[config.mk]
export PLATFORM = ihp-sg13g2
export DESIGN_NAME = lca_seq_add16
export DESIGN_NICKNAME = d
export VERILOG_FILES = /design/src/rtl/lca_seq_add16.sv
export SDC_FILE = /design/constraint.sdc
export NUM_CORES = 1
export LEC_CHECK = 0
export ABC_AREA = 1
export ABC_CLOCK_PERIOD_IN_PS = 1880
export BUFFER_PORTS_ARGS = -buffer_cell sg13g2_buf_2
export CORE_ASPECT_RATIO = 1.1
export CORE_MARGIN = 24
export CORE_UTILIZATION = 56
export CTS_CLUSTER_SIZE = 4
export DETAILED_ROUTE_END_ITERATION = 16
export GPL_ROUTABILITY_DRIVEN = 0
export PLACE_DENSITY = 0.9
export SYNTH_ARGS = -nofsm -noshare
export SYNTH_HDL_FRONTEND = slang
export SYNTH_SLANG_ARGS = --single-unit
[constraint.sdc]
create_clock -name clk -period 1.88 [get_ports clk]
set_clock_uncertainty 0.05 [all_clocks]
set_input_delay 0.188 -clock clk [delete_from_list [all_inputs] [get_ports clk]]
set_output_delay 0.188 -clock clk [all_outputs]
set_load 0.02 [all_outputs]
[src/rtl/lca_seq_add16.sv]
// Serial nibble adder: one 4-bit carry-lookahead slice computes sum = a + b + c_in, one nibble per cycle.
// Latency: out_valid rises NIB cycles after the accepting edge; one operation in flight at a time.
// Backpressure: result held in DONE until out_ready; in_ready is low from accept until the result is taken.
//
// Ports:
//   clk, rst             clock, synchronous active-high reset
//   in_valid / in_ready  operand handshake (a_in, b_in, c_in sampled at the accepting edge only)
//   out_valid / out_ready result handshake (sum, co[, ovf] stable while out_valid=1)
//   sum, co              registered W-bit sum and carry-out of bit W-1
//   ovf                  registered signed overflow, present only when SEQ_ADD_OVF_EN is defined
//
// Build option: define SEQ_ADD_OVF_EN to add the ovf port and its logic.
module lca_seq_add16 #(
   parameter int NIB = 4
) (
   input  logic              clk,
   input  logic              rst,
   input  logic              in_valid,
   output logic              in_ready,
   input  logic [4*NIB-1:0]  a_in,
   input  logic [4*NIB-1:0]  b_in,
   input  logic              c_in,
   output logic              out_valid,
   input  logic              out_ready,
   output logic [4*NIB-1:0]  sum,
   output logic              co
`ifdef SEQ_ADD_OVF_EN
   ,
   output logic              ovf
`endif
);

   localparam int W = 4 * NIB;
   localparam logic [3:0] LAST = 4'(NIB - 1);

   typedef enum logic [1:0] {
      IDLE = 2'd0,
      CALC = 2'd1,
      DONE = 2'd2
   } state_t;

   state_t        state, state_nx;
   logic [W-1:0]  a_r, b_r;
   logic          carry_r;
   logic [3:0]    idx;

   // slice signals
   logic [5:0]    sh;
   logic [3:0]    a_nib, b_nib, p, g, s_nib;
   logic [4:0]    cv;      // cv[i] = carry into bit i of the slice, cv[4] = slice carry-out
   logic [W-1:0]  nib_mask;
   logic          last_nib;

   assign in_ready  = (state == IDLE);
   assign out_valid = (state == DONE);
   assign last_nib  = (idx == LAST);

   // state register
   always_ff @(posedge clk) begin
      if (rst) state <= IDLE;
      else     state <= state_nx;
   end

   // next-state logic
   always_comb begin
      state_nx = state;
      case (state)
         IDLE:    if (in_valid)  state_nx = CALC;
         CALC:    if (last_nib)  state_nx = DONE;
         DONE:    if (out_ready) state_nx = IDLE;
         default: state_nx = IDLE;
      endcase
   end

   // carry-lookahead slice on the nibble selected by idx
   always_comb begin
      sh       = {idx, 2'b00};
      a_nib    = 4'(a_r >> sh);
      b_nib    = 4'(b_r >> sh);
      p        = a_nib ^ b_nib;
      g        = a_nib & b_nib;
      cv       = '0;
      cv[0]    = carry_r;
      for (int i = 0; i < 4; i++) begin
         cv[i+1] = g[i] | (p[i] & cv[i]);
      end
      s_nib    = p ^ cv[3:0];
      nib_mask = W'(4'hF) << sh;
   end

   // datapath
   always_ff @(posedge clk) begin
      if (rst) begin
         a_r     <= '0;
         b_r     <= '0;
         carry_r <= 1'b0;
         idx     <= '0;
         sum     <= '0;
         co      <= 1'b0;
`ifdef SEQ_ADD_OVF_EN
         ovf     <= 1'b0;
`endif
      end else begin
         case (state)
            IDLE: begin
               if (in_valid) begin
                  a_r     <= a_in;
                  b_r     <= b_in;
                  carry_r <= c_in;
                  idx     <= '0;
               end
            end
            CALC: begin
               sum     <= (sum & ~nib_mask) | (W'(s_nib) << sh);
               carry_r <= cv[4];
               idx     <= idx + 4'd1;
               if (last_nib) begin
                  co  <= cv[4];
`ifdef SEQ_ADD_OVF_EN
                  // signed overflow: carry into the MSB differs from carry out of it
                  ovf <= cv[3] ^ cv[4];
`endif
               end
            end
            default: ;
         endcase
      end
   end

endmodule

==> results of run 1 <==
## layout by cell type (no fill, tap or decap), types with 2 or more instances in the layout
cell type and instances:
nand2_1 50, nor2_1 20, nor4_1 2, xnor2_1 3, nor3_1 4, buf_4 9, nor2b_1 2, dfrbpq_1 56
a21oi_1 54, nand3_1 7, xor2_1 2, inv_1 51, buf_1 18, nand2b_1 4, nor2_2 8, nand4_1 3
and2_1 2, buf_2 55, a221oi_1 2, nand2_2 8, o21ai_1 47, tiehi 56
## stage by stage
stage | instances | power [W] | cell area (um^2)
2_1_floorplan | 400 | 0.001915 | 5592
3_3_place_gp | 459 | 0.001985 | 6067
3_5_place_dp | 459 | 0.001996 | 6067
4_1_cts | 468 | 0.002404 | 6198
5_1_grt | 468 | 0.002488 | 6198
6_report | 468 | 0.002392 | 6198
## synthesized netlist by cell type, types with 2 or more instances
| master | instances |
|---|---|
| a21oi_1 | 54 |
| a221oi_1 | 2 |
| and2_1 | 2 |
| buf_1 | 11 |
| dfrbpq_1 | 56 |
| inv_1 | 51 |
| nand2_1 | 50 |
| nand2_2 | 8 |
| nand2b_1 | 4 |
| nand3_1 | 7 |
| nand4_1 | 3 |
| nor2_1 | 20 |
| nor2_2 | 8 |
| nor2b_1 | 2 |
| nor3_1 | 4 |
| nor4_1 | 2 |
| o21ai_1 | 47 |
| xnor2_1 | 3 |
| xor2_1 | 2 |
## how the worst max path moves through the flow
| stage | end | slack, ns | depth (start not counted) |
|---|---|---|---|
| detailed placement | sum[3] | 0.16 | 10 |
| global route | sum[3] | 0.0004 | 13 |
| CTS | sum[14] | 0.13 | 11 |
| finish | sum[3] | 0.13 | 13 |
| global placement | sum[11] | 0.21 | 10 |
| floorplan | sum[11] | 0.48 | 15 |
## sequential cells by signal (all words and copies together) (netlist names)
| name | count |
|---|---|
| a_r | 16 |
| b_r | 16 |
| sum | 16 |
| idx | 4 |
| state | 2 |
| carry_r | 1 |
| co | 1 |
## power breakdown
part | internal (W) | switching [W]
registers | 0.00169 | 0.0000272
logic | 0.0000958 | 0.000165
clock network | 0.000177 | 0.000238
## cell families after synthesis
| family | after synthesis | synth area share |
|---|---|---|
| and+or+nand+nor | 111 | 0.1768 |
| DFF | 56 | 0.5283 |
| buffers and inverters | 68 | 0.09469 |
| xor gates and xnor gates | 5 | 0.01398 |
| AOI/OAI and AO/OA | 104 | 0.1848 |
| other | 1 | 0.001398 |
## per-layer routing
layer,vias to the layer above,share of wire,routed length (um)
Metal1,1350,-,-
Metal2,1125,0.55,5474
Metal3,74,0.40,4035
Metal4,2,0.051,510
Metal5,-,0.0016,16
## layout make-up
| class | instances | area share |
|---|---|---|
| Sequential cell | 56 | 0.4426 |
| Multi-Input combinational cell | 220 | 0.3147 |
| Timing Repair Buffer | 73 | 0.1016 |
| Tie cell | 56 | 0.06557 |
| Inverter | 54 | 0.05445 |
| Clock buffer | 9 | 0.02108 |
==> results.md, run 1 <==
- Metal3 Use GR: 0.09510
- # fillers: 475
- R2r startpoint: idx[3]
- Multi-input gate area: 1950 um^2
- Outcome: finished, final reports clean
- Reg-to-Reg End: sum[3]
- Fmax: 0.5711 GHz
- Critical Path AT: 1.81 ns
- Share of cells above drive strength 1: 0.1795
- DIE AREA: 20830 um^2
- Rows: 26
- First DRT Iteration DRCs: 182
- Metal2 layer usage reported by global route: 0.1941
- Crit end category: register
- Worst Reg-to-Reg Cells: 13
- Minimum clock period: 1.751 ns
- Max-fanout violation count: 0
- Final setup vio count: 0
- N_diodes: 0
- Gr ovfl total: 0
- Hold Path Sink: state[1]
- Crit share post-route: 0.9314
- Routed len/inst: between 20 and 25 um
- Number of global-route vias before repair: 2539
- LEAKAGE: 198.5 nW
- Clock buffer depth: 2
- Worst slew pin tran: 0.2920 ns
- Port Buffers: 55
- Mapped cell area: roughly 5200 um^2
- Seq/Total Area, Yosys: 0.5283
- Core area: roughly 9000 um^2
- Metal4 usage in global routing: 0.001128
- Starting Density: 0.5763
- CTS sink count: between 50 and 60
- GRT Total Usage: 0.06935
- Via count: 2551
- Worst-path cell chain: inv_16 -> buf_1 -> nand2_2 -> inv_1 -> nand2_1 -> nand4_1 -> xnor2_1 -> nand2_2 -> nand2_2 -> nand2_2 -> nand2_2 -> nand3_1 -> a21oi_1
- Area contributors post-synth: dfrbpq_1 53%, a21oi_1 9.4%, o21ai_1 8.2%, nand2_1 7.0%, inv_1 5.3%
- Synth unique cells: 28
- Worst path required time: 1.94 ns
- Initial antenna violation count: 0
- HP Start: rst
- Postcts setup bufs: 0
- CTS Buf Count: 9
- Crit path launch type: register
- CTS clk-pin slew, worst paths: 0.05 ns
- PostCTS Resize Cnt: 0
- Max-cap violations: 0
- HP Class: input pin to register
- CP delay by family, top: simple AND/OR/NAND/NOR gates
- Top cell type by total area after synthesis: dfrbpq_1
- Dpl hpwl: a little over 8000 um
- Tap cells: 0
- WL final: 10040 um
- CTS tree: done
- R2r setup slk: approximately 0.13 ns
- Register bit count reported by yosys: 56
- IO Pins: between 50 and 60
- Critical Path Max Stage Delay: 0.34 ns
- Final WS setup: about 0.13 ns
- DR vias/cell: 5.451
- Synthesis-to-layout area growth: 19.36%
- Post-route ant nets: 0
- Critical Path Fanout Max: 7
- Slew Viols, Final: 0
- Maximum VDD drop: 7678 uV
- H-tree levels: 3
- Crit-path most repeated cell: nand2_2
- Finished Core Util: 0.6879
- Final hold viol count: 0
- Synth top area share: 0.5283
- Headroom to the max-slew limit: 0.8835
- Post-layout nets: about 500
- Launch point of the worst path: idx[3]
- Busiest layer in global routing: Metal2
- Die Ht: 149.0 um
- Power Density: 386.0 nW/um^2
- Dpl ws: 0.1609 ns
- Ys flop type: dfrbpq_1
- Ys Warns: 1
- Register area: 2743 um^2
- WS Path Type: register to register
- Die Wd: about 140 um
- RSZ-0062 raised after global routing: no
- Count of hold-fix buffers inserted at cts: 0
- Final TNS setup: 0 ns
- Root buffer cell: buf_4
- Syn Area/Cell: 15.05 um^2
- First-pass GRT wire length: around 16000 um
- DR DRC count: 0
- Largest net degree at the start of global routing: 9
- Critical Path Slowest Stage Cell: dfrbpq_1
- First drt pass iteration count: 4
- Syn Inst Count: ~350
- Hold depth: 2
- Worst-skew pair later-pin latency: between 0.2 and 0.25 ns
- Crit path buffers/inverters: 3
- Hold_ws: 0.05011 ns
Power figures use the tool's default switching activity.
==> run 2, diff against run 1 <==
Settings changed: CELL_PAD_IN_SITES_DETAIL_PLACEMENT set to 0, CELL_PAD_IN_SITES_GLOBAL_PLACEMENT set to 1, CORE_UTILIZATION 56 to 44.
==> results.md, run 2 (synthesis results as in run 1) <==
- Worst slew pin tran: 0.2469 ns (was 0.2920 ns)
- Largest net degree at the start of global routing: 9 (unchanged)
- Rows: 29 (was 26)
- N_diodes: 0 (unchanged)
- Die Wd: 151.6 um (was 139.8 um)
- First-pass GRT wire length: 15920 um (was 15990 um)
- Critical Path AT: 1.75 ns (was 1.81 ns)
- LEAKAGE: 334.7 nW (was 198.5 nW)
- # fillers: 680 (was 475)
- Combinational Power Share: 0.109 (about the same)
- Multi-input gate area: 1950 um^2 (unchanged)
- Critical Path Max Stage Delay: 0.27 ns (was 0.34 ns)
- H-tree levels: 3 (unchanged)
- Routed len/inst: 20.99 um (was 21.44 um)
- Crit share post-route: 0.8998 (was 0.9314)
- Max-cap violations: 0 (unchanged)
- Crit path buffers/inverters: 3 (unchanged)
- Post-layout nets: 511 (was 507)
- WS Path Type: register to register (unchanged)
- Number of global-route vias before repair: 2547 (was 2539)
- Worst Reg-to-Reg Cells: 10 (was 13)
- Hold depth: 3 (was 2)
- Power Density: 384.2 nW/um^2 (was 386.0 nW/um^2)
- Fmax: 0.5911 GHz (was 0.5711 GHz)
- IO Pins: 56 (unchanged)
- First DRT Iteration DRCs: 165 (was 182)
- HP Class: input pin to register (unchanged)
- DR DRC count: 0 (unchanged)
- Crit end category: register (unchanged)
- Critical Path Fanout Max: 8 (was 7)
- Max-fanout violation count: 0 (unchanged)
- Via count: 2474 (was 2551)
- Starting Density: 0.4590 (was 0.5763)
- Finished Cell Area: 6242 um^2 (was 6198 um^2)
- Hold_ws: 0.09688 ns (was 0.05011 ns)
- Slew Viols, Final: 0 (unchanged)
- Dpl hpwl: 8216 um (was 8272 um)
- Port Buffers: 55 (unchanged)
- Placed inst area: 6091 um^2 (was 6067 um^2)
- Number of cells on the critical path: 10 (was 13)
- Finished Core Util: 0.5517 (was 0.6879)
- Top Registers: a_r: 16 flops, b_r: 16 flops, sum: 16 flops (unchanged)
- Initial antenna violation count: 0 (unchanged)
- DIE AREA: 24550 um^2 (was 20830 um^2)
- Flop pwr share: 0.716 (was 0.718)
- RSZ-0062 raised after global routing: no (unchanged)
- Net Sw Frac: 0.1803 (was 0.1796)
- Synthesis-to-layout area growth: 20.20% (was 19.36%)
- First drt pass iteration count: 4 (unchanged)
- GRT Total Usage: 0.05720 (was 0.06935)
- Worst-skew pair later-pin latency: 0.24 ns (was 0.23 ns)
- Pint: 0.001965 W (was 0.001962 W)
- Root buffer cell: buf_4 (unchanged)
- CTS tree: done (unchanged)
- CTS Buf Count: 9 (unchanged)
- Worst path required time: 1.94 ns (about the same)
- Clock buffer depth: 2 (unchanged)
- Most frequent cells in the layout: 56 x tiehi, 56 x buf_2, 54 x a21oi_1, 54 x dfrbpq_1, 51 x inv_1 (was 56 x dfrbpq_1, 56 x tiehi, 55 x buf_2, 54 x a21oi_1, 51 x inv_1)
- Minimum clock period: 1.692 ns (was 1.751 ns)
- CP delay by family, top: simple AND/OR/NAND/NOR gates (unchanged)
- Tap cells: 0 (unchanged)
- Core area: 11310 um^2 (was 9010 um^2)
- WL final: 9905 um (was 10040 um)
- Headroom to the max-slew limit: 0.9015 (was 0.8835)
- Register area: 2747 um^2 (was 2743 um^2)
- CTS clk-pin slew, worst paths: 0.05 ns (about the same)
- Crit path launch type: register (unchanged)
- DR vias/cell: 5.242 (was 5.451)
- Critical Path Slowest Stage Cell: dfrbpq_2 (was dfrbpq_1)
- Maximum VDD drop: 3102 uV (was 7678 uV)
- Gr ovfl total: 0 (unchanged)
- NetSw: 0.0004322 W (was 0.0004297 W)
- Die Ht: 161.9 um (was 149.0 um)
- Worst-path cell chain: inv_16 -> buf_1 -> nand2_2 -> inv_1 -> a221oi_1 -> xor2_1 -> nand3_1 -> nand2_2 -> nand3_1 -> a21oi_1 (was inv_16 -> buf_1 -> nand2_2 -> inv_1 -> nand2_1 -> nand4_1 -> xnor2_1 -> nand2_2 -> nand2_2 -> nand2_2 -> nand2_2 -> nand3_1 -> a21oi_1)
- Post-route ant nets: 0 (unchanged)
- Share of cells above drive strength 1: 0.1843 (was 0.1795)
- Outcome: finished, final reports clean (unchanged)
- CTS sink count: 56 (unchanged)
- Final TNS setup: 0 ns (unchanged)
- Final setup vio count: 0 (unchanged)
- Final hold viol count: 0 (unchanged)
- Clock group share of total power: 0.174 (was 0.173)
[run 2: cell count changes in the layout (fill, tap and decap cells not counted)]
cell,before,now
buf_1,18,20
dfrbpq_1,56,54
dlygate4sd3_1,0,1
buf_2,55,56
dfrbpq_2,0,2
[run 2: stage by stage]
| stage | setup WS (ns) | instances | total power [W] |
|---|---|---|---|
| final | 0.1883 | 472 | 0.002398 |
| after global routing | 0.001405 | 472 | 0.002495 |
| after CTS | 0.08806 | 471 | 0.002412 |
| after detailed placement | 0.1109 | 462 | 0.002000 |
| after global placement | 0.1360 | 462 | 0.001994 |
| after floorplan | 0.4799 | 400 | 0.001915 |
[run 2: cell type report]
cell class,instances,area share
Inverter,54,0.05407
Clock buffer,9,0.02093
Sequential cell,56,0.4401
Timing Repair Buffer,77,0.1073
Multi-Input combinational cell,220,0.3125
Tie cell,56,0.06512
[run 2: worst register-to-register path: cells and delay by family (launching register included)]
family          cells  stage delay [ns]
compound gates      2             0.33
xor+xnor            1             0.22
buf+inv             3             0.29
flops               1             0.27
simple gates        4             0.40
[run 2: power by group through the flow]
stage / clock [W] / sequential [W] / combinational (W)
after floorplan: 0 / 0.00174 / 0.000180
after global placement: 0 / 0.00174 / 0.000256
after detailed placement: 0 / 0.00174 / 0.000261
after CTS: 0.000433 / 0.00172 / 0.000261
after global routing: 0.000474 / 0.00172 / 0.000300
final: 0.000418 / 0.00172 / 0.000262
[run 2: per-layer routing]
layer / vias up / GRT usage / wire length, um
Metal5: - / 0 / 0
Metal4: 0 / 0 / 284
Metal3: 48 / 0.08409 / 4150
Metal2: 1065 / 0.1533 / 5469
Metal1: 1361 / - / -
[run 2: worst paths after layout]
path	startpoint	to	slack, ns
setup / recovery	idx[3]	sum[11]	0.19
hold / removal	out_ready	state[1]	0.1
setup reg to reg	idx[3]	sum[11]	0.19
hold reg to reg	a_r[1]	a_r[1]	0.24
[run 2: repair_timing]
item	4_1_cts	5_1_grt
gates resized for setup	0	2
setup buffers	0	0
hold buffers	0	1
endpoints found under the hold margin	0	2
setup endpoints to repair	0	5
==> run 3, diff against run 2 <==
Settings changed: RECOVER_POWER set to 50.
==> results.md, run 3 (synthesis results as in run 1) <==
- CTS sink count: 56 (unchanged)
- CTS Buf Count: 9 (unchanged)
- Max-fanout violation count: 0 (unchanged)
- WL final: 9877 um (was 9905 um)
- Starting Density: 0.4590 (unchanged)
- Metal4 wire length: 255 um (was 284 um)
- Finished Cell Area: 6205 um^2 (was 6242 um^2)
- Minimum clock period: 1.696 ns (was 1.692 ns)
- Synthesis-to-layout area growth: 19.50% (was 20.20%)
- Crit path launch type: register (unchanged)
- Critical Path AT: 1.76 ns (was 1.75 ns)
- CTS clk-pin slew, worst paths: 0.05 ns (about the same)
- # fillers: 687 (was 680)
- RSZ-0062 raised after global routing: no (unchanged)
- Max-cap violations: 0 (unchanged)
- Critical Path Max Stage Delay: 0.27 ns (about the same)
- Top Registers: a_r: 16 flops, b_r: 16 flops, sum: 16 flops (unchanged)
- Routed len/inst: 20.93 um (was 20.99 um)
- IO Pins: 56 (unchanged)
- Port Buffers: 55 (unchanged)
- Maximum VDD drop: 3140 uV (was 3102 uV)
- Root buffer cell: buf_4 (unchanged)
- H-tree levels: 3 (unchanged)
- Outcome: finished, final reports clean (unchanged)
- Fmax: 0.5896 GHz (was 0.5911 GHz)
- Crit path buffers/inverters: 3 (unchanged)
- Dpl hpwl: 8216 um (unchanged)
- Clock buffer depth: 2 (unchanged)
- CTS tree: done (unchanged)
- Power Density: 386.1 nW/um^2 (was 384.2 nW/um^2)
- Worst-path cell chain: inv_16 -> buf_1 -> nand2_2 -> inv_1 -> a221oi_1 -> xor2_1 -> nand3_1 -> nand2_2 -> nand3_1 -> a21oi_1 (unchanged)
- Post-route ant nets: 0 (unchanged)
- Number of global-route vias before repair: 2547 (unchanged)
- Postcts setup bufs: 0 (unchanged)
- Worst slew pin tran: 0.2462 ns (was 0.2469 ns)
- Critical Path Fanout Max: 8 (unchanged)
- Tap cells: 0 (unchanged)
- Die Ht: 161.9 um (unchanged)
- Share of cells above drive strength 1: 0.1419 (was 0.1843)
- Metal3 wire len: 4137 um (was 4150 um)
- Largest net degree at the start of global routing: 9 (unchanged)
- DR vias/cell: 5.216 (was 5.242)
- Rows: 29 (unchanged)
- WS Path Type: register to register (unchanged)
- Commonest non-fill, non-tap cell in the layout: tiehi
- First DRT Iteration DRCs: 152 (was 165)
- Finished Core Util: 0.5485 (was 0.5517)
- First drt pass iteration count: 4 (unchanged)
- HP Class: input pin to register (unchanged)
- Crit share post-route: 0.9022 (was 0.8998)
- Critical Path Slowest Stage Cell: dfrbpq_2 (unchanged)
- Placed cell count: 462 (unchanged)
- Worst-skew pair later-pin latency: 0.24 ns (about the same)
- Final hold viol count: 0 (unchanged)
- Placed inst area: 6091 um^2 (unchanged)
- Final TNS setup: 0 ns (unchanged)
- Slew Viols, Final: 0 (unchanged)
- Headroom to the max-slew limit: 0.9018 (was 0.9015)
- DIE AREA: 24550 um^2 (unchanged)
- N_diodes: 0 (unchanged)
- Metal2 WL: 5484 um (was 5469 um)
- Post-layout nets: 511 (unchanged)
- Initial antenna violation count: 0 (unchanged)
- DR DRC count: 0 (unchanged)
- GRT Total Usage: 0.05720 (unchanged)
- LEAKAGE: 335.4 nW (was 334.7 nW)
- Register area: 2747 um^2 (unchanged)
- Most frequent cells in the layout: 56 x tiehi, 54 x a21oi_1, 54 x dfrbpq_1, 51 x inv_1, 50 x nand2_1 (was 56 x tiehi, 56 x buf_2, 54 x a21oi_1, 54 x dfrbpq_1, 51 x inv_1)
- CP delay by family, top: simple AND/OR/NAND/NOR gates (unchanged)
- Non-filler cells in the finished layout: 472 (unchanged)
- Gr ovfl total: 0 (unchanged)
- Multi-input gate area: 1950 um^2 (unchanged)
- First-pass GRT wire length: 15920 um (unchanged)
- Die Wd: 151.6 um (unchanged)
- Core area: 11310 um^2 (unchanged)
- Final setup vio count: 0 (unchanged)
- Worst path required time: 1.94 ns (about the same)
- Crit end category: register (unchanged)
- Via count: 2462 (was 2474)
[run 3: cell types whose count changed in the layout (fill, tap and decap cells not counted)]
cell and delta:
buf_2 -20, buf_1 +20
[run 3: stage by stage]
stage                     setup WS (ns)  total power [W]  hold slack [ns]
after floorplan                  0.4799         0.001915           0.2160
after global placement           0.1360         0.001994           0.2270
after detailed placement         0.1109         0.002000           0.2326
after CTS                       0.08806         0.002412          0.01270
after global routing           0.001405         0.002492          0.07638
final                            0.1839         0.002396          0.09696
[run 3: cell type report]
cell class,count,area share
clock buffer,9,0.02105
inverter,54,0.05439
multi-input combinational,220,0.3143
sequential,56,0.4427
tie,56,0.06550
timing repair buffer,77,0.1020
[run 3: metal layers]
metal	GRT usage	part of all wire
Metal2	0.1533	0.56
Metal3	0.08409	0.42
Metal4	0	0.026
Metal5	0	0
[run 3: repair_timing]
item | in CTS | in global routing
resized for setup | 0 | 2
endpoints found under the setup margin | 0 | 5
hold buffers | 0 | 1
hold endpoints to repair | 0 | 2
[run 3: report_power, final]
part / internal (W) / switching (W)
Combinational: 0.0000952 / 0.000164
Clock: 0.000177 / 0.000242
Sequential: 0.00169 / 0.0000265
Total: 0.00196 / 0.000433
[run 3: worst register-to-register path, delay by kind of cell, from the launching register on]
family	cells	stage delay (ns)
AOI/OAI and AO/OA	2	0.33
buffers and inverters	3	0.29
DFF	1	0.27
and+or+nand+nor	4	0.41
xor gates and xnor gates	1	0.22
[run 3: path summary, 6_finish.rpt]
path / cells after the start / endpoint / start / slack [ns]
worst max-delay path: 10 / sum[11] / idx[3] / 0.18
worst min-delay path: 3 / state[1] / out_ready / 0.1
worst max register to register: 10 / sum[11] / idx[3] / 0.18
worst min register to register: 2 / a_r[1] / a_r[1] / 0.24
